--- src/rtl/fsmc_sdram_pkg.sv ---
// fsmc_sdram_bridge shared definitions.
// Register offsets, FSM states and STATUS bit positions.
package fsmc_sdram_pkg;

  localparam int unsigned REG_ADR_LOW  = 32'h00;
  localparam int unsigned REG_ADR_HIGH = 32'h02;
  localparam int unsigned REG_DATA     = 32'h04;
  localparam int unsigned REG_STATUS   = 32'h06;
  localparam int unsigned REG_CTRL     = 32'h08;

  localparam int ST_INIT = 0;
  localparam int ST_FULL = 1;
  localparam int ST_PFV  = 2;
  localparam int ST_OVF  = 3;
  localparam int ST_UNF  = 4;
  localparam int ST_CNT  = 8;

  typedef enum logic [2:0] {
    S_IDLE,
    S_WR_ISSUE,
    S_WR_WAIT,
    S_RD_ISSUE,
    S_RD_WAIT
  } state_e;

endpackage

--- src/rtl/fsmc_sdram_bridge_fifo.sv ---
// Posted-write queue for fsmc_sdram_bridge.
// First-word fall-through; a push is taken when full if a pop coincides.
module bridge_wr_fifo #(
  parameter int W     = 43,
  parameter int DEPTH = 8
) (
  input  logic                       clk,
  input  logic                       rst,
  input  logic                       push,
  input  logic [W-1:0]               wdata,
  input  logic                       pop,
  output logic [W-1:0]               rdata,
  output logic                       full,
  output logic                       empty,
  output logic [$clog2(DEPTH):0]     count
);

  localparam int PW = $clog2(DEPTH);

  logic [W-1:0]  mem_q [DEPTH];
  logic [PW-1:0] rd_q;
  logic [PW-1:0] wr_q;
  logic [PW:0]   cnt_q;
  logic          do_push;
  logic          do_pop;

  assign empty   = (cnt_q == '0);
  assign full    = (cnt_q == (PW+1)'(DEPTH));
  assign count   = cnt_q;
  assign rdata   = mem_q[rd_q];
  assign do_pop  = pop && !empty;
  assign do_push = push && (!full || do_pop);

  always_ff @(posedge clk) begin
    if (do_push) begin
      mem_q[wr_q] <= wdata;
    end
  end

  always_ff @(posedge clk) begin
    if (rst) begin
      rd_q  <= '0;
      wr_q  <= '0;
      cnt_q <= '0;
    end else begin
      if (do_push) wr_q <= wr_q + PW'(1);
      if (do_pop)  rd_q <= rd_q + PW'(1);
      cnt_q <= cnt_q + (PW+1)'(do_push)
                     - (PW+1)'(do_pop);
    end
  end

endmodule

--- src/rtl/fsmc_sdram_bridge.sv ---
// FSMC register bridge to sdram_controller: posted writes,
// one-word read prefetch, address auto-increment, status flags.
module fsmc_sdram_bridge
  import fsmc_sdram_pkg::*;
#(
  parameter int DW     = 16,
  parameter int AW     = 8,
  parameter int SAW    = 27,
  parameter int QDEPTH = 8
) (
  input  logic           clk,
  input  logic           rst,
  input  logic [AW-1:0]  fsmc_r_adr,
  input  logic           fsmc_do_read,
  output logic [DW-1:0]  fsmc_r_data,
  input  logic [AW-1:0]  fsmc_w_adr,
  input  logic           fsmc_do_write,
  input  logic [DW-1:0]  fsmc_w_data,
  input  logic           sdram_init_done,
  input  logic           sdram_busy,
  input  logic           sdram_data_valid,
  input  logic           sdram_write_done,
  input  logic [DW-1:0]  sdram_data_out,
  output logic           sdram_adv,
  output logic           sdram_rwn,
  output logic [SAW-1:0] sdram_i_addr,
  output logic [DW-1:0]  sdram_data_in
);

  localparam int CW = $clog2(QDEPTH) + 1;
  localparam int HW = SAW - 15;
  localparam int QW = SAW + DW;

  state_e         state_q, state_d;
  logic           adv_q, adv_d;
  logic           rwn_q, rwn_d;
  logic [SAW-1:0] addr_q, addr_d;
  logic [DW-1:0]  din_q, din_d;

  logic [SAW-1:0] adr_q, adr_d;
  logic           auto_q, auto_d;
  logic           pfv_q, pfv_d;
  logic [DW-1:0]  pfd_q, pfd_d;
  logic           pfr_q, pfr_d;
  logic           ovf_q, ovf_d;
  logic           unf_q, unf_d;
  logic           cxl_q, cxl_d;

  logic [QW-1:0]  q_head;
  logic           q_full, q_empty, q_pop;
  logic [CW-1:0]  q_count;

  logic wr_lo, wr_hi, wr_data, wr_ctrl, rd_data;
  logic cancel_ev, idle_ok, rd_go, busy;

  assign wr_lo   = fsmc_do_write && fsmc_w_adr == AW'(REG_ADR_LOW);
  assign wr_hi   = fsmc_do_write && fsmc_w_adr == AW'(REG_ADR_HIGH);
  assign wr_data = fsmc_do_write && fsmc_w_adr == AW'(REG_DATA);
  assign wr_ctrl = fsmc_do_write && fsmc_w_adr == AW'(REG_CTRL);
  assign rd_data = fsmc_do_read  && fsmc_r_adr == AW'(REG_DATA);

  assign cancel_ev = wr_lo || wr_hi || wr_data;
  assign idle_ok   = sdram_init_done && !sdram_busy;
  assign rd_go     = (state_q == S_IDLE) && (state_d == S_RD_ISSUE);
  assign busy      = !q_empty || (state_q != S_IDLE) || pfr_q;

  bridge_wr_fifo #(
    .W     (QW),
    .DEPTH (QDEPTH)
  ) u_fifo (
    .clk   (clk),
    .rst   (rst),
    .push  (wr_data),
    .wdata ({adr_q, fsmc_w_data}),
    .pop   (q_pop),
    .rdata (q_head),
    .full  (q_full),
    .empty (q_empty),
    .count (q_count)
  );

  always_ff @(posedge clk) begin
    if (rst) begin
      state_q <= S_IDLE;
      adv_q   <= 1'b0;
      rwn_q   <= 1'b0;
      addr_q  <= '0;
      din_q   <= '0;
    end else begin
      state_q <= state_d;
      adv_q   <= adv_d;
      rwn_q   <= rwn_d;
      addr_q  <= addr_d;
      din_q   <= din_d;
    end
  end

  // Queued writes always win so reads observe earlier posted data.
  always_comb begin
    state_d = state_q;
    unique case (state_q)
      S_IDLE: begin
        if (!q_empty && idle_ok)
          state_d = S_WR_ISSUE;
        else if (pfr_q && q_empty && idle_ok)
          state_d = S_RD_ISSUE;
      end
      S_WR_ISSUE: state_d = S_WR_WAIT;
      S_WR_WAIT:  if (sdram_write_done) state_d = S_IDLE;
      S_RD_ISSUE: state_d = S_RD_WAIT;
      S_RD_WAIT:  if (sdram_data_valid) state_d = S_IDLE;
      default:    state_d = S_IDLE;
    endcase
  end

  always_comb begin
    adv_d  = (state_d == S_WR_ISSUE) || (state_d == S_RD_ISSUE);
    rwn_d  = rwn_q;
    addr_d = addr_q;
    din_d  = din_q;
    q_pop  = (state_q == S_WR_ISSUE);
    if (state_q == S_IDLE && state_d == S_WR_ISSUE) begin
      rwn_d  = 1'b1;
      addr_d = q_head[QW-1:DW];
      din_d  = q_head[DW-1:0];
    end else if (rd_go) begin
      rwn_d  = 1'b0;
      addr_d = adr_q;
    end
  end

  always_ff @(posedge clk) begin
    if (rst) begin
      adr_q  <= '0;
      auto_q <= 1'b1;
      pfv_q  <= 1'b0;
      pfd_q  <= '0;
      pfr_q  <= 1'b0;
      ovf_q  <= 1'b0;
      unf_q  <= 1'b0;
      cxl_q  <= 1'b0;
    end else begin
      adr_q  <= adr_d;
      auto_q <= auto_d;
      pfv_q  <= pfv_d;
      pfd_q  <= pfd_d;
      pfr_q  <= pfr_d;
      ovf_q  <= ovf_d;
      unf_q  <= unf_d;
      cxl_q  <= cxl_d;
    end
  end

  always_comb begin
    adr_d  = adr_q;
    auto_d = auto_q;
    pfv_d  = pfv_q;
    pfd_d  = pfd_q;
    pfr_d  = pfr_q;
    ovf_d  = ovf_q;
    unf_d  = unf_q;
    if (state_q == S_RD_WAIT && sdram_data_valid
        && !cxl_q && !cancel_ev) begin
      pfv_d = 1'b1;
      pfd_d = sdram_data_out;
    end
    if (rd_go) pfr_d = 1'b0;
    if (rd_data) begin
      if (pfv_q) begin
        pfv_d = 1'b0;
        if (auto_q) begin
          adr_d = adr_q + SAW'(1);
          pfr_d = 1'b1;
        end
      end else begin
        unf_d = 1'b1;
      end
    end
    if (wr_lo) begin
      adr_d[14:0] = fsmc_w_data[15:1];
      pfr_d       = !fsmc_w_data[0];
      pfv_d       = 1'b0;
    end
    if (wr_hi) begin
      adr_d[SAW-1:15] = fsmc_w_data[HW-1:0];
      pfr_d           = 1'b0;
      pfv_d           = 1'b0;
    end
    if (wr_data) begin
      if (auto_q) adr_d = adr_q + SAW'(1);
      pfr_d = 1'b0;
      pfv_d = 1'b0;
      if (q_full && !q_pop) ovf_d = 1'b1;
    end
    if (wr_ctrl) begin
      auto_d = fsmc_w_data[0];
      if (fsmc_w_data[1]) begin
        ovf_d = 1'b0;
        unf_d = 1'b0;
      end
    end
  end

  // An in-flight read whose address was overridden must not land.
  always_comb begin
    cxl_d = 1'b0;
    if (state_d == S_RD_ISSUE || state_d == S_RD_WAIT)
      cxl_d = cxl_q || cancel_ev;
  end

  always_comb begin
    fsmc_r_data = '0;
    case (fsmc_r_adr)
      AW'(REG_ADR_LOW):  fsmc_r_data = DW'({adr_q[14:0], busy});
      AW'(REG_ADR_HIGH): fsmc_r_data = DW'(adr_q[SAW-1:15]);
      AW'(REG_DATA):     fsmc_r_data = pfd_q;
      AW'(REG_STATUS): begin
        fsmc_r_data[ST_INIT]     = sdram_init_done;
        fsmc_r_data[ST_FULL]     = q_full;
        fsmc_r_data[ST_PFV]      = pfv_q;
        fsmc_r_data[ST_OVF]      = ovf_q;
        fsmc_r_data[ST_UNF]      = unf_q;
        fsmc_r_data[ST_CNT +: 8] = 8'(q_count);
      end
      default: fsmc_r_data = '0;
    endcase
  end

  assign sdram_adv     = adv_q;
  assign sdram_rwn     = rwn_q;
  assign sdram_i_addr  = addr_q;
  assign sdram_data_in = din_q;

endmodule

--- config.mk ---
export PLATFORM = asap7
export DESIGN_NAME = fsmc_sdram_bridge
export DESIGN_NICKNAME = d
export VERILOG_FILES = /design/src/rtl/fsmc_sdram_pkg.sv /design/src/rtl/fsmc_sdram_bridge_fifo.sv /design/src/rtl/fsmc_sdram_bridge.sv
export SDC_FILE = /design/constraint.sdc
export NUM_CORES = 1
export LEC_CHECK = 0
export ABC_CLOCK_PERIOD_IN_PS = 310
export BUFFER_PORTS_ARGS = -buffer_cell BUFx2_ASAP7_75t_R
export CORE_MARGIN = 1
export CORE_UTILIZATION = 56
export CORNER = TC
export CTS_CLUSTER_DIAMETER = 50
export DETAILED_ROUTE_END_ITERATION = 16
export PLACE_DENSITY = 0.79
export SYNTH_ARGS = -nofsm -noshare
export SYNTH_HDL_FRONTEND = slang
export SYNTH_SLANG_ARGS = --single-unit
--- constraint.sdc ---
# times in ps, capacitances in fF
create_clock -name clk -period 310 [get_ports clk]
set_input_delay 31 -clock clk [delete_from_list [all_inputs] [get_ports clk]]
set_output_delay 31 -clock clk [all_outputs]
set_load 0.5 [all_outputs]
# After elaboration in Yosys (flattened, before gate mapping)
# Memories as Yosys holds them, arrays and structs flattened. A register that Yosys moved wholly into a read port is not among the register bits.
# Cells that the tools add are included.
# word_totals
reg_bits,107
latchBits,0
ramBits,344
romBits,0
input_bits,56
out_inout_bits,61
word_cells,117
mem_count,1
# classes
n_addsub,5
multipliers,0
div,0
magnitude_cmp,0
n_eq_ne,14
shifts,0
mux,39
bitwise_logic,1
reduce_logical,41
# mem_list
name,depth,word_bits,rd,rd_clocked_by_memory_dff,wr,line,rtl
u_fifo.mem_q,8,43,1,1,1,fsmc_sdram_bridge_fifo.sv:20,logic [W-1:0] mem_q [DEPTH];
# op_table
cell,count
27-bit two-way mux,7
8-bit one-hot mux with 4 select lines,1
"27-bit by 1-bit adder with 27-bit output, second input constant",1
"8-bit by 3-bit equality test with 1-bit output, second input constant",3
1-bit two-way mux,20
5-bit one-hot mux with 4 select lines,1
3-bit two-way mux,6
1-bit logical AND,17
"8-bit by 2-bit equality test with 1-bit output, second input constant",2
8-bit zero test,2
15-bit two-way mux,1
3-bit one-hot mux with 5 select lines,1
12-bit two-way mux,1
"3-bit by 2-bit equality test with 1-bit output, second input constant",3
3-bit one-hot mux with 3 select lines,1
"8-bit by 4-bit equality test with 1-bit output, second input constant",1
1-bit logical OR,8
1-bit zero test,7
"3-bit by 1-bit adder with 3-bit output, second input constant",2
"3-bit by 1-bit equality test with 1-bit output, second input constant",2
"3-bit equality test, second input constant",2
4-bit by 1-bit adder with 4-bit output,1
"4-bit equality test, second input constant",1
4-bit zero test,1
8 further kinds,8

# Logic depth before layout (Yosys ltp)
# Gate-level depths: netlist of run 1.
# logic_depth
ltp_word,13
mapped_depth,10
mapped_depth_nobuf,9

# Cells and area by module
# A second synthesis of run 1 with hierarchy kept.
# hier_totals
hier_cells,2558
area_unflattened_um2,326.373
# by_module_without_submodules
mod,n_inst,cells_each,area_each_um2,seq_area_each_um2
bridge_wr_fifo,1,1898,245.702,104.101
fsmc_sdram_bridge,1,660,80.671,27.994

# Least setup slack after synthesis of run 1
# No wires, ideal clock.
# synth_path
path_kind,flip-flop to flip-flop
startpoint,register adr_q[3]
endpoint,register adr_q[25]
setup_time_ps,18.5
arrival_time_ps,330.1
required_ps,291.5
slack_ps,-38.6
stages_incl_launch_ff,8
n_path_buf,1
period_less_slack_ps,348.6
path_cell_list,DFFHQNx1 > OR5x1 > BUFx3 > OR3x1 > OR5x1 > OR4x1 > XOR2x2 > OA21x2
# synth_via
elab_chain_cells,7
# synth_rtl
element,line,rtl
start: declaration,fsmc_sdram_bridge.sv:40,"logic [SAW-1:0] adr_q, adr_d;"
start signal: assignment,fsmc_sdram_bridge.sv:143,adr_q <= adr_d;
27-bit by 1-bit adder with 27-bit output *,"fsmc_sdram_bridge.sv:172, fsmc_sdram_bridge.sv:190",
27-bit two-way mux,fsmc_sdram_bridge.sv:171,if (auto_q) begin
27-bit two-way mux,fsmc_sdram_bridge.sv:169,if (pfv_q) begin
27-bit two-way mux,fsmc_sdram_bridge.sv:168,if (rd_data) begin
12-bit two-way mux,fsmc_sdram_bridge.sv:184,if (wr_hi) begin
27-bit two-way mux,fsmc_sdram_bridge.sv:190,if (auto_q) adr_d = adr_q + SAW'(1);
27-bit two-way mux *,fsmc_sdram_bridge.sv:189,if (wr_data) begin
# Mark *: on every way between the ends. The rest lies on a longest branch, timed or not.
# A chain may end at the register's enable or synchronous reset.

# Worst setup path in the final report of run 1
# layout_path
startpoint,register state_q[1]
endpoint,memory u_fifo.mem_q[6][3]
# layout_via
elab_chain_cells,6
# layout_rtl
element,line,rtl
start: declaration,fsmc_sdram_bridge.sv:34,"state_e state_q, state_d;"
start signal: assignment,fsmc_sdram_bridge.sv:90,state_q <= state_d;
3-bit by 1-bit equality test with 1-bit output,fsmc_sdram_bridge.sv:121,q_pop = (state_q == S_WR_ISSUE);
1-bit logical AND,fsmc_sdram_bridge_fifo.sv:31,assign do_pop = pop && !empty;
1-bit logical OR,fsmc_sdram_bridge_fifo.sv:32,assign do_push = push && (!full || do_pop);
1-bit logical AND,fsmc_sdram_bridge_fifo.sv:32,
1-bit two-way mux,fsmc_sdram_bridge_fifo.sv:35,if (do_push) begin
1-bit two-way mux (implied by the code),fsmc_sdram_bridge_fifo.sv:36,mem_q[wr_q] <= wdata;
end: declaration,fsmc_sdram_bridge_fifo.sv:20,
# No other way between the ends.

==> metrics.md, run 1 <==
| Metric | Value |
|---|---|
| Status | finished with violations |
| Failing checks | setup timing |
| Register area share after synthesis | 40.93% |
| Number of port buffers | around 120 |
| Critical path arrival | 429 ps |
| Worst min path class | primary input to flop |
| Most frequent cells in the layout | 449 x DFFHQNx1, 280 x OA21x2, 256 x NAND2x1, 230 x INVx1, 219 x OA211x2 |
| H-tree levels | 1 |
| Initial DRC Count | approximately 560 |
| Synth Cell Area | approximately 320 um^2 |
| Critical Setup Path Class | flop to flop |
| I/O Pins | about 120 |
| Vias per Instance | about 8.5 |
| Clock sinks | 453 |
| Syn Area/Cell | 0.1272 um^2 |
| Yosys reg bits | about 450 |
| Final hold vios | 0 |
| First-pass GRT wire length | around 13000 um |
| DIE WIDTH | 26.01 um |
| FILL cells | ~2100 |
| Syn Nets | 2595 |
| Final ANT Viol Nets | 0 |
| Final hold slack | about 3.1 ps |
| Synth area leaders | DFFHQNx1 41%, NAND2x1 11%, OA21x2 8.9% |
| Post-synthesis instance total | approximately 2500 |
| Maximum VDD drop | 0.004815 V |
| Gr usage total | 14.79% |
| Vias in the first global route | 22426 |
| Final layout net count | between 2000 and 3000 |
| Max Slew Vio Count | 0 |
| Placed cell count | roughly 2800 |
| Main synth FF type | DFFHQNx1 |
| WL M3 | 4764 um |
| Yosys warnings | 1 |
| Core area | between 500 and 600 um^2 |
| Total power | approximately 3200 uW |
| Root Buffer | BUFx8 |
| RSZ-0062 raised after global routing | true |
| Cell row count | 88 |
| Worst-margin pin slew | ~150 ps |
| CP max FO | 7 |
| Ys async rst share | 0% |
| Critical Path Sink Type | flop |
| CP required | approximately 390 ps |
| Routed WL per cell | 3.020 um |
| Chip Height | around 26 um |
| Gpl congestion | about 0.6 |
| DRC | 0 |
| Startpoint class of the critical path | flop |
| Global route overflow | 0 |
| Routed M2 length | 2836 um |
| Initial core utilization | around 57% |
| Worst Clk Skew | about 12 ps |
| Ant diodes | 0 |
| Non-Filler Instances | roughly 3100 |
| Setup-failing EPs final | 374 |
| LEAKAGE | 0.5365 uW |
| Worst skew pair latency | 99 ps |
| Synthesis-to-finish area growth | 24.98% |
| Most common cell after layout, fill and taps aside | DFFHQNx1 |
| Max Buffers Root-to-Sink | 3 |
| Total die area | 676.3 um^2 |
| Largest area contributor in the netlist | DFFHQNx1 |
| Final worst-path cycle share | 113.1% |
| DP HPWL | 5046 um |
| Largest net degree at the start of global routing | 58 |
| Fmax | about 2900 MHz |
| Routed vias | approximately 26000 |
| Final Worst Setup Slack | -40.51 ps |
| Top cell type's share of synthesized area | 40.93% |
| Layout cell share with drive strength beyond 1 | 51.19% |
| DR WL M4 | ~1400 um |
| Max_cap viols | 0 |
| Min Tclk post-route | around 350 ps |
| Worst slew margin | a little over half |
| Reg clk slew, reported paths | between 20 and 25 ps |
| Total wire length after detailed routing | just over 9000 um |
| CTS tree | built |
| CTS Buf Count | 25 |
| Pwr dens | ~7900 nW/um^2 |
| Yosys cell types | 39 |
| Drt first pass iters | 6 |
registers in the layout, summed over array words and instances, names as in the netlist, 2 cells and up, named ones only:
name and flops:
u_fifo.mem_q 344, adr_q 27, sdram_i_addr 27, pfd_q 16, sdram_data_in 16, u_fifo.count 4
u_fifo.rd_q 3, u_fifo.wr_q 3, state_q 2
power by group:
part	internal [uW]	switching, uW
clock	639	633
combinational	77.1	60.0
sequential	1750	12.8
cell type report:
type / count / area, um^2 / share of cell area (%)
Inverter: 238 / 10.59 / 2.624
Clock buffer: 37 / 9.346 / 2.317
Timing Repair Buffer: 551 / 66.13 / 16.40
Tap cell: 176 / 5.132 / 1.272
Sequential cell: 453 / 132.2 / 32.77
Clock inverter: 8 / 1.137 / 0.2820
Multi-Input combinational cell: 1614 / 178.8 / 44.34
final timing paths:
path                            slack (ps)             startpoint                           end  cells past startpoint
worst min register to register          64       unf_q$_SDFF_PP0_              unf_q$_SDFF_PP0_                      1
worst max register to register         -41  state_q[1]$_SDFF_PP0_  u_fifo.mem_q[6][3]$_DFFE_PP_                     10
worst min-delay path                     3        fsmc_w_data[15]          adr_q[14]$_SDFF_PP0_                      4
worst max-delay path                   -41  state_q[1]$_SDFF_PP0_  u_fifo.mem_q[6][3]$_DFFE_PP_                     10
cells by family after synthesis:
| logic type | Yosys count | share of synthesized area (%) |
|---|---|---|
| simple gates | 770 | 21.27 |
| compound gates | 829 | 28.27 |
| buf+inv | 471 | 8.769 |
| fa+ha+maj | 1 | 0.06325 |
| xor+xnor | 14 | 0.6958 |
| flops | 453 | 40.93 |
routing by layer:
layer	track usage, %	vias to the layer above	share of wire [%]
M1	-	9195	-
M2	33.89	14270	31
M3	31.67	2476	51
M4	3.539	242	15
M5	2.310	8	2.5
M6	0	2	0.065
M7	0.1742	-	0.11
stage by stage:
step | util (%) | instance area [um^2] | TNS, ps | setup slack (ps)
6_report | 70.80 | 403.3 | -7534 | -40.51
5_1_grt | 70.80 | 403.3 | -8642 | -44.59
4_1_cts | 67.97 | 387.2 | -4622 | -38.31
3_5_place_dp | 59.64 | 339.8 | -12973 | -48.93
3_3_place_gp | 59.64 | 339.8 | -11957 | -45.55
2_1_floorplan | - | 324.3 | -446.4 | -36.89
synth_stat cells (2+ instances only):
cell	number
AOI211x1	4
XNOR2x2	6
BUFx2	191
OA211x2	219
OAI21x1	74
OR5x1	14
BUFx4f	8
AND3x1	21
AOI21x1	124
AND5x1	4
OAI22x1	10
NOR2x1	14
OA21x2	280
INVx1	238
OR3x1	94
OA22x2	6
AO21x1	93
XOR2x2	8
NAND2x1	414
OA222x2	4
AND2x2	128
AO221x1	4
AO22x1	2
NOR3x1	2
BUFx3	33
AO32x1	4
DFFHQNx1	453
OR4x1	28
OR2x2	42
AND4x1	7
worst max-delay path: stages (launching register included):
cell      delay, ps
DFFHQNx1         56
BUFx3            23
INVx2             8
OR3x1            34
AO21x2           39
BUFx3            26
OR4x2            51
BUFx6f           26
BUFx12f          19
NAND2x1          13
OA21x2           23
repair_timing:
action,in CTS,in global routing
setup endpoints to repair,330,414
pin swaps,31,22
endpoints found under the hold margin,170,0
hold buffers,100,0
setup buffers,57,41
cloned,49,21
gates resized for setup,378,244
(Power assumes the default switching activity.)
==> run 2, diff against run 1 <==
- ABC_CLOCK_PERIOD_IN_PS: 310 -> 430
- CORE_UTILIZATION: 56 -> 67
- PLACE_DENSITY: 0.79 -> 0.88
- SLEW_MARGIN: default -> 5
- clock period: 310 -> 430 ps (I/O delays scaled with it)
==> metrics.md, run 2 (same netlist as run 1, synthesis figures left out) <==
| Metric | Value |
|---|---|
| Routed vias | between 20000 and 25000 |
| Worst Clk Skew | between 10 and 15 ps |
| Hold_sp | fsmc_w_data[2] |
| Worst slew margin | between 40 and 50% |
| Max reg flops | approximately 340 |
| Most frequent cells in the layout | 450 x DFFHQNx1, 414 x NAND2x1, 280 x OA21x2, 235 x INVx1, 219 x OA211x2 |
| Pwr dens | roughly 6600 nW/um^2 |
| Setup-failing EPs final | 0 |
| Routed WL per cell | between 2 and 3 um |
| Largest net degree at the start of global routing | 111 |
| Total wire length after detailed routing | slightly above 7000 um |
| Crit path launch | u_fifo.count[3]$_SDFF_PP0_ |
| Hold Path End | u_fifo.mem_q[2][2]$_DFFE_PP_ |
| M4 Usage GRT | between 3 and 4% |
| Worst skew pair latency | 97 ps |
| Critical Setup Path Class | flop to output pin |
| Final worst-path cycle share | around 94% |
| Post-CTS setup buffers | 0 |
| Worst-margin pin slew | around 160 ps |
| CP Cell Sequence | AND4x1 > AND5x1 > OAI22x1 > AO221x1 > BUFx2 |
| Vias per Instance | between 8 and 9 |
| Hold_buf cts | 54 |
| Critical Path Sink Type | output pin |
| Min Tclk post-route | 402.2 ps |
| Vias in the first global route | about 21000 |
| CP required | between 300 and 400 ps |
| Hold Crit Depth | 3 |
| Number of port buffers | approximately 120 |
| P_sw | roughly 500 uW |
| DIE WIDTH | 23.95 um |
| Final layout net count | 2635 |
| Worst path max stage delay | 77 ps |
| Initial DRC Count | ~600 |
| H-tree levels | 1 |
| Placed cell count | about 2700 |
| Final hold slack | between 2 and 3 ps |
| Reg with most FFs | u_fifo.mem_q |
| Worst path slowest cell | DFFHQNx1 |
| Most common cell after layout, fill and taps aside | DFFHQNx1 |
| Cell area after placement | ~330 um^2 |
| Reg2reg start | state_q[2]$_SDFF_PP0_ |
| WP buf/inv | 1 |
| Fmax | approximately 2500 MHz |
| Crit Reg-Reg Endpoint | u_fifo.mem_q[4][32]$_DFFE_PP_ |
| CTS Buf Count | 24 |
| FILL cells | 2153 |
| Clock sinks | roughly 450 |
| GRT M2 Usage | 33.58% |
| Reg clk slew, reported paths | 19 ps |
| Max Slew Vio Count | 0 |
| RSZ-0062 raised after global routing | false |
| Chip Height | around 24 um |
| Root Buffer | BUFx8 |
| Sw Share | approximately 22% |
| Setup TNS Final | 0 ps |
| DRC | 0 |
| Pint | about 1800 uW |
| Reg power frac | between 50% and 60% |
| Critical path arrival | between 300 and 400 ps |
| Initial core utilization | between 60% and 70% |
| Worst min path class | primary input to flop |
| GR peak layer | M2 |
| # resized after CTS | 0 |
| Global route overflow | 0 |
| First-pass GRT wire length | around 11000 um |
| I/O Pins | 117 |
| R2R setup slack | approximately 35 ps |
| Final instance area | between 300 and 400 um^2 |
| Max Buffers Root-to-Sink | 3 |
| Synthesis-to-finish area growth | 5.702% |
| Ant diodes | 0 |
| Core area | 472.4 um^2 |
| DP HPWL | 4565 um |
| Max_cap viols | 0 |
| Status | finished, final reports clean |
| Total die area | 573.4 um^2 |
| Clock power share | between 40% and 50% |
| Cell row count | 80 |
| Startpoint class of the critical path | flop |
| Gpl congestion | 0.5792 |
| Final ANT Viol Nets | 0 |
| Gate power share | ~3.8% |
| Final hold vios | 0 |
| CTS tree | built |
| Drt first pass iters | 4 |
| Non-Filler Instances | between 2000 and 3000 |
| Maximum VDD drop | ~0.0069 V |
| LEAKAGE | 0.3775 uW |
| GRT M3 Usage | between 30% and 40% |
| CP delay by family, top | simple AND/OR/NAND/NOR gates |
| Layout cell share with drive strength beyond 1 | between 30% and 40% |
| Gr usage total | between 10% and 20% |
| FF-to-FF path depth | 7 |
| CP max FO | 8 |
==> run 2: cell type report <==
class / instances / area [um^2] / share of cell area [%]
multi-input cells: 1614 / 162.3 / 47.58
clock buffers: 34 / 9.127 / 2.676
well taps: 160 / 4.666 / 1.368
clock inverters: 10 / 1.560 / 0.4573
flip-flops and latches: 453 / 132.2 / 38.75
inverters: 238 / 10.45 / 3.065
repair buffers: 247 / 20.82 / 6.104
==> run 2: worst max path at each step <==
stage,slack [ps],endpoint,cells past startpoint
after floorplan,77,u_fifo.count[2]$_SDFF_PP0_,9
after global placement,48,u_fifo.mem_q[4][32]$_DFFE_PP_,8
after detailed placement,43,u_fifo.mem_q[4][34]$_DFFE_PP_,8
after CTS,28,fsmc_r_data[0],5
after global routing,18,fsmc_r_data[0],5
final,28,fsmc_r_data[0],5
==> run 2: per-stage QoR <==
step                worst slack, ps  power [uW]  utilization (%)
detailed placement            42.68        1387            69.11
global placement              48.39        1386            69.11
finish                        27.80        2257            72.21
global route                  18.40        2287            72.21
CTS                           27.58        2254            72.21
floorplan                     77.08        1370                -
==> run 2: power groups by stage <==
stage / Combinational [uW] / Sequential [uW] / Clock [uW]
final: 85.7 / 1260 / 906
after global routing: 88.8 / 1260 / 935
after CTS: 84.6 / 1270 / 901
after detailed placement: 76.0 / 1310 / 0
after global placement: 75.1 / 1310 / 0
after floorplan: 59.5 / 1310 / 0
==> run 2: worst min-delay path, stage by stage <==
cell and delay, ps:
BUFx2 15, BUFx2 29, OA21x2 28
==> run 2: metal layers <==
layer,wire length [um],share of wire (%),vias to the layer above
M1,-,-,8585
M2,2324,32,12541
M3,3522,49,1991
M4,1119,16,192
M5,186,2.6,0
M6,0,0,0
M7,0,0,-
==> run 3, diff against run 2 <==
- SYNTH_HIERARCHICAL: default -> 1
- SYNTH_MINIMUM_KEEP_SIZE: default -> 0
==> metrics.md, run 3 <==
| Metric | Value |
|---|---|
| DP HPWL | 4664 um |
| Pwr dens | between 6000 and 7000 nW/um^2 |
| Initial core utilization | between 60 and 70% |
| Final layout net count | 2645 |
| LEAKAGE | 0.3670 uW |
| R2R setup slack | 33 ps |
| Hold_buf cts | roughly 60 |
| CTS tree | built |
| Most common cell after layout, fill and taps aside | DFFHQNx1 |
| Routed M2 length | approximately 2500 um |
| Max Slew Vio Count | 0 |
| Setup TNS Final | 0 ps |
| Cell row count | slightly above 80 |
| Max_cap viols | 0 |
| Drt first pass iters | 4 |
| Largest net degree at the start of global routing | 170 |
| Status | finished, final reports clean |
| Register area share after synthesis | approximately two fifths |
| First-pass GRT wire length | around 12000 um |
| Most frequent cell after synthesis | DFFHQNx1 |
| Total wire length after detailed routing | 7612 um |
| Reg with most FFs | u_fifo/mem_q |
| Min Tclk post-route | between 400 and 500 ps |
| Final worst-path cycle share | 94.74% |
| Vias in the first global route | roughly 22000 |
| Global route overflow | 0 |
| Startpoint class of the critical path | flop |
| Synth area leaders | DFFHQNx1 40%, AO21x1 8.4%, OA21x2 7.2% |
| Worst-margin pin slew | around 260 ps |
| Clock sinks | 453 |
| Critical Setup Path Class | flop to output pin |
| FF-to-FF path depth | 7 |
| DR top layer | M5 |
| RSZ-0062 raised after global routing | false |
| Worst skew pair latency | between 90 and 100 ps |
| Fmax | around 2500 MHz |
| I/O Pins | between 100 and 150 |
| Syn Nets | 2615 |
| H-tree levels | 1 |
| Chip Height | between 20 and 25 um |
| DR WL M4 | about 1200 um |
| Vias per Instance | slightly below 9 |
| FILL cells | 2258 |
| Max Buffers Root-to-Sink | 3 |
| Post-synthesis instance total | about 2600 |
| WL M3 | between 3000 and 4000 um |
| Worst slew margin | a little under a fifth |
| Routed vias | 24086 |
| Yosys cell types | 42 |
| Gr usage total | 15.29% |
| Syn Area/Cell | around 0.13 um^2 |
| Worst Clk Skew | approximately 11 ps |
| Largest area contributor in the netlist | DFFHQNx1 |
| Reg clk slew, reported paths | between 15 and 20 ps |
| CTS Buf Count | 25 |
| CP max FO | 8 |
| Post-CTS setup buffers | 0 |
| Ant diodes | 0 |
| Non-Filler Instances | 2766 |
| Synth Cell Area | about 330 um^2 |
| Max reg flops | 344 |
| Worst min path class | primary input to flop |
| Setup-failing EPs final | 0 |
| Final ANT Viol Nets | 0 |
| Gpl congestion | 0.6050 |
| Top cells by count, synth | 453 x DFFHQNx1, 312 x AO21x1, 239 x INVx1, 229 x OA21x2, 188 x OR3x1 |
| Total die area | slightly below 600 um^2 |
| Critical Path Sink Type | output pin |
| Main synth FF type | DFFHQNx1 |
| Critical path capture point | fsmc_r_data[0] |
| Crit Reg-Reg Endpoint | sdram_i_addr[2]$_SDFFE_PP0P_ |
| Synthesis-to-finish area growth | 4.606% |
| Ys async rst share | 0% |
| Maximum VDD drop | around 0.0073 V |
| Yosys reg bits | between 400 and 500 |
| Yosys warnings | 33 |
| Final hold vios | 0 |
| Crit path launch | u_fifo/count[3]$_SDFF_PP0_ |
| Layout cell share with drive strength beyond 1 | roughly a third |
| Core area | ~480 um^2 |
| # resized after CTS | 0 |
| DRC | 0 |
| Most frequent cells in the layout | 450 x DFFHQNx1, 312 x AO21x1, 235 x INVx1, 229 x OA21x2, 188 x OR3x1 |
| CP required | 387 ps |
| Critical path arrival | approximately 360 ps |
| Routed WL per cell | between 2 and 3 um |
| DIE WIDTH | between 20 and 25 um |
| Initial DRC Count | 810 |
| Placed cell count | roughly 2700 |
| Root Buffer | BUFx8 |
| Top cell type's share of synthesized area | between 40% and 50% |
| Number of port buffers | 116 |
==> run 3: changes by cell type after synthesis, moves of 36 or more <==
| cell | previous run | this run |
|---|---|---|
| OR3x1 | 94 | 188 |
| AND4x1 | 7 | 47 |
| BUFx2 | 191 | 155 |
| OA211x2 | 219 | 176 |
| NAND2x1 | 414 | 175 |
| OA21x2 | 280 | 229 |
| AND2x2 | 128 | 27 |
| NOR2x1 | 14 | 99 |
| AO21x1 | 93 | 312 |
==> run 3: kinds of logic (layout without fill, tap and decap cells) <==
| group | after synthesis | after routing | share of synthesized area (%) |
|---|---|---|---|
| XOR/XNOR | 22 | 22 | 1.090 |
| adder cells (fa/ha/maj) | 1 | 1 | 0.06254 |
| AO/OA/AOI/OAI | 966 | 966 | 31.11 |
| AND/OR/NAND/NOR | 650 | 650 | 18.04 |
| buffers and inverters | 466 | 512 | 9.220 |
| flip-flops | 453 | 453 | 40.47 |
==> run 3: area by class of cell <==
type,count,area [um^2],share of cell area [%]
Clock buffer,37,10.03,2.938
Clock inverter,6,0.8311,0.2434
Inverter,239,10.53,3.083
Multi-Input combinational cell,1639,164.2,48.09
Sequential cell,453,132.2,38.71
Tap cell,162,4.724,1.384
Timing Repair Buffer,230,18.94,5.547
==> run 3: power by group <==
part	total (uW)	leakage [uW]	internal, uW	switching [uW]
Sequential	1270	0.0980	1260	9.37
Clock	944	0.0164	500	444
Combinational	118	0.253	71.1	46.2
Total	2330	0.367	1830	500
==> run 3: stage by stage <==
step                utilization (%)  total power, uW  hold WS (ps)  area [um^2]  setup slack [ps]
floorplan                         -             1398         39.87        326.4             80.36
global placement              67.68             1422         53.65        326.1             34.50
detailed placement            67.68             1423         53.93        326.1             22.72
CTS                           70.85             2328        0.2476        341.4             22.75
global route                  70.85             2364       0.07516        341.4             13.60
finish                        70.85             2334         2.609        341.4             22.63
==> run 3: worst max-delay path: stages (launching register included) <==
cell and delay [ps]:
DFFHQNx1 74, AND4x1 65, AND5x1 48, OA222x2 39, OAI21x1 14, BUFx2 24
==> run 3: layer usage <==
layer | global-route usage [%] | vias up
M1 | - | 8872
M2 | 34.96 | 12856
M3 | 32.57 | 2187
M4 | 3.838 | 171
M5 | 2.792 | 0
M6 | 0 | 0
M7 | 0 | -
==> run 3: worst min path at each step <==
stage | slack (ps) | from | depth (start not counted) | endpoint
final | 3 | fsmc_w_data[1] | 3 | u_fifo/mem_q[2][1]$_DFFE_PP_
after global routing | 0.08 | fsmc_w_data[5] | 3 | u_fifo/mem_q[0][5]$_DFFE_PP_
after CTS | 0.2 | fsmc_w_data[5] | 3 | u_fifo/mem_q[0][5]$_DFFE_PP_
after detailed placement | 54 | unf_q$_SDFF_PP0_ | 1 | unf_q$_SDFF_PP0_
after global placement | 54 | unf_q$_SDFF_PP0_ | 1 | unf_q$_SDFF_PP0_
after floorplan | 40 | rst | 1 | u_fifo/wr_q[0]$_SDFFE_PP0P_
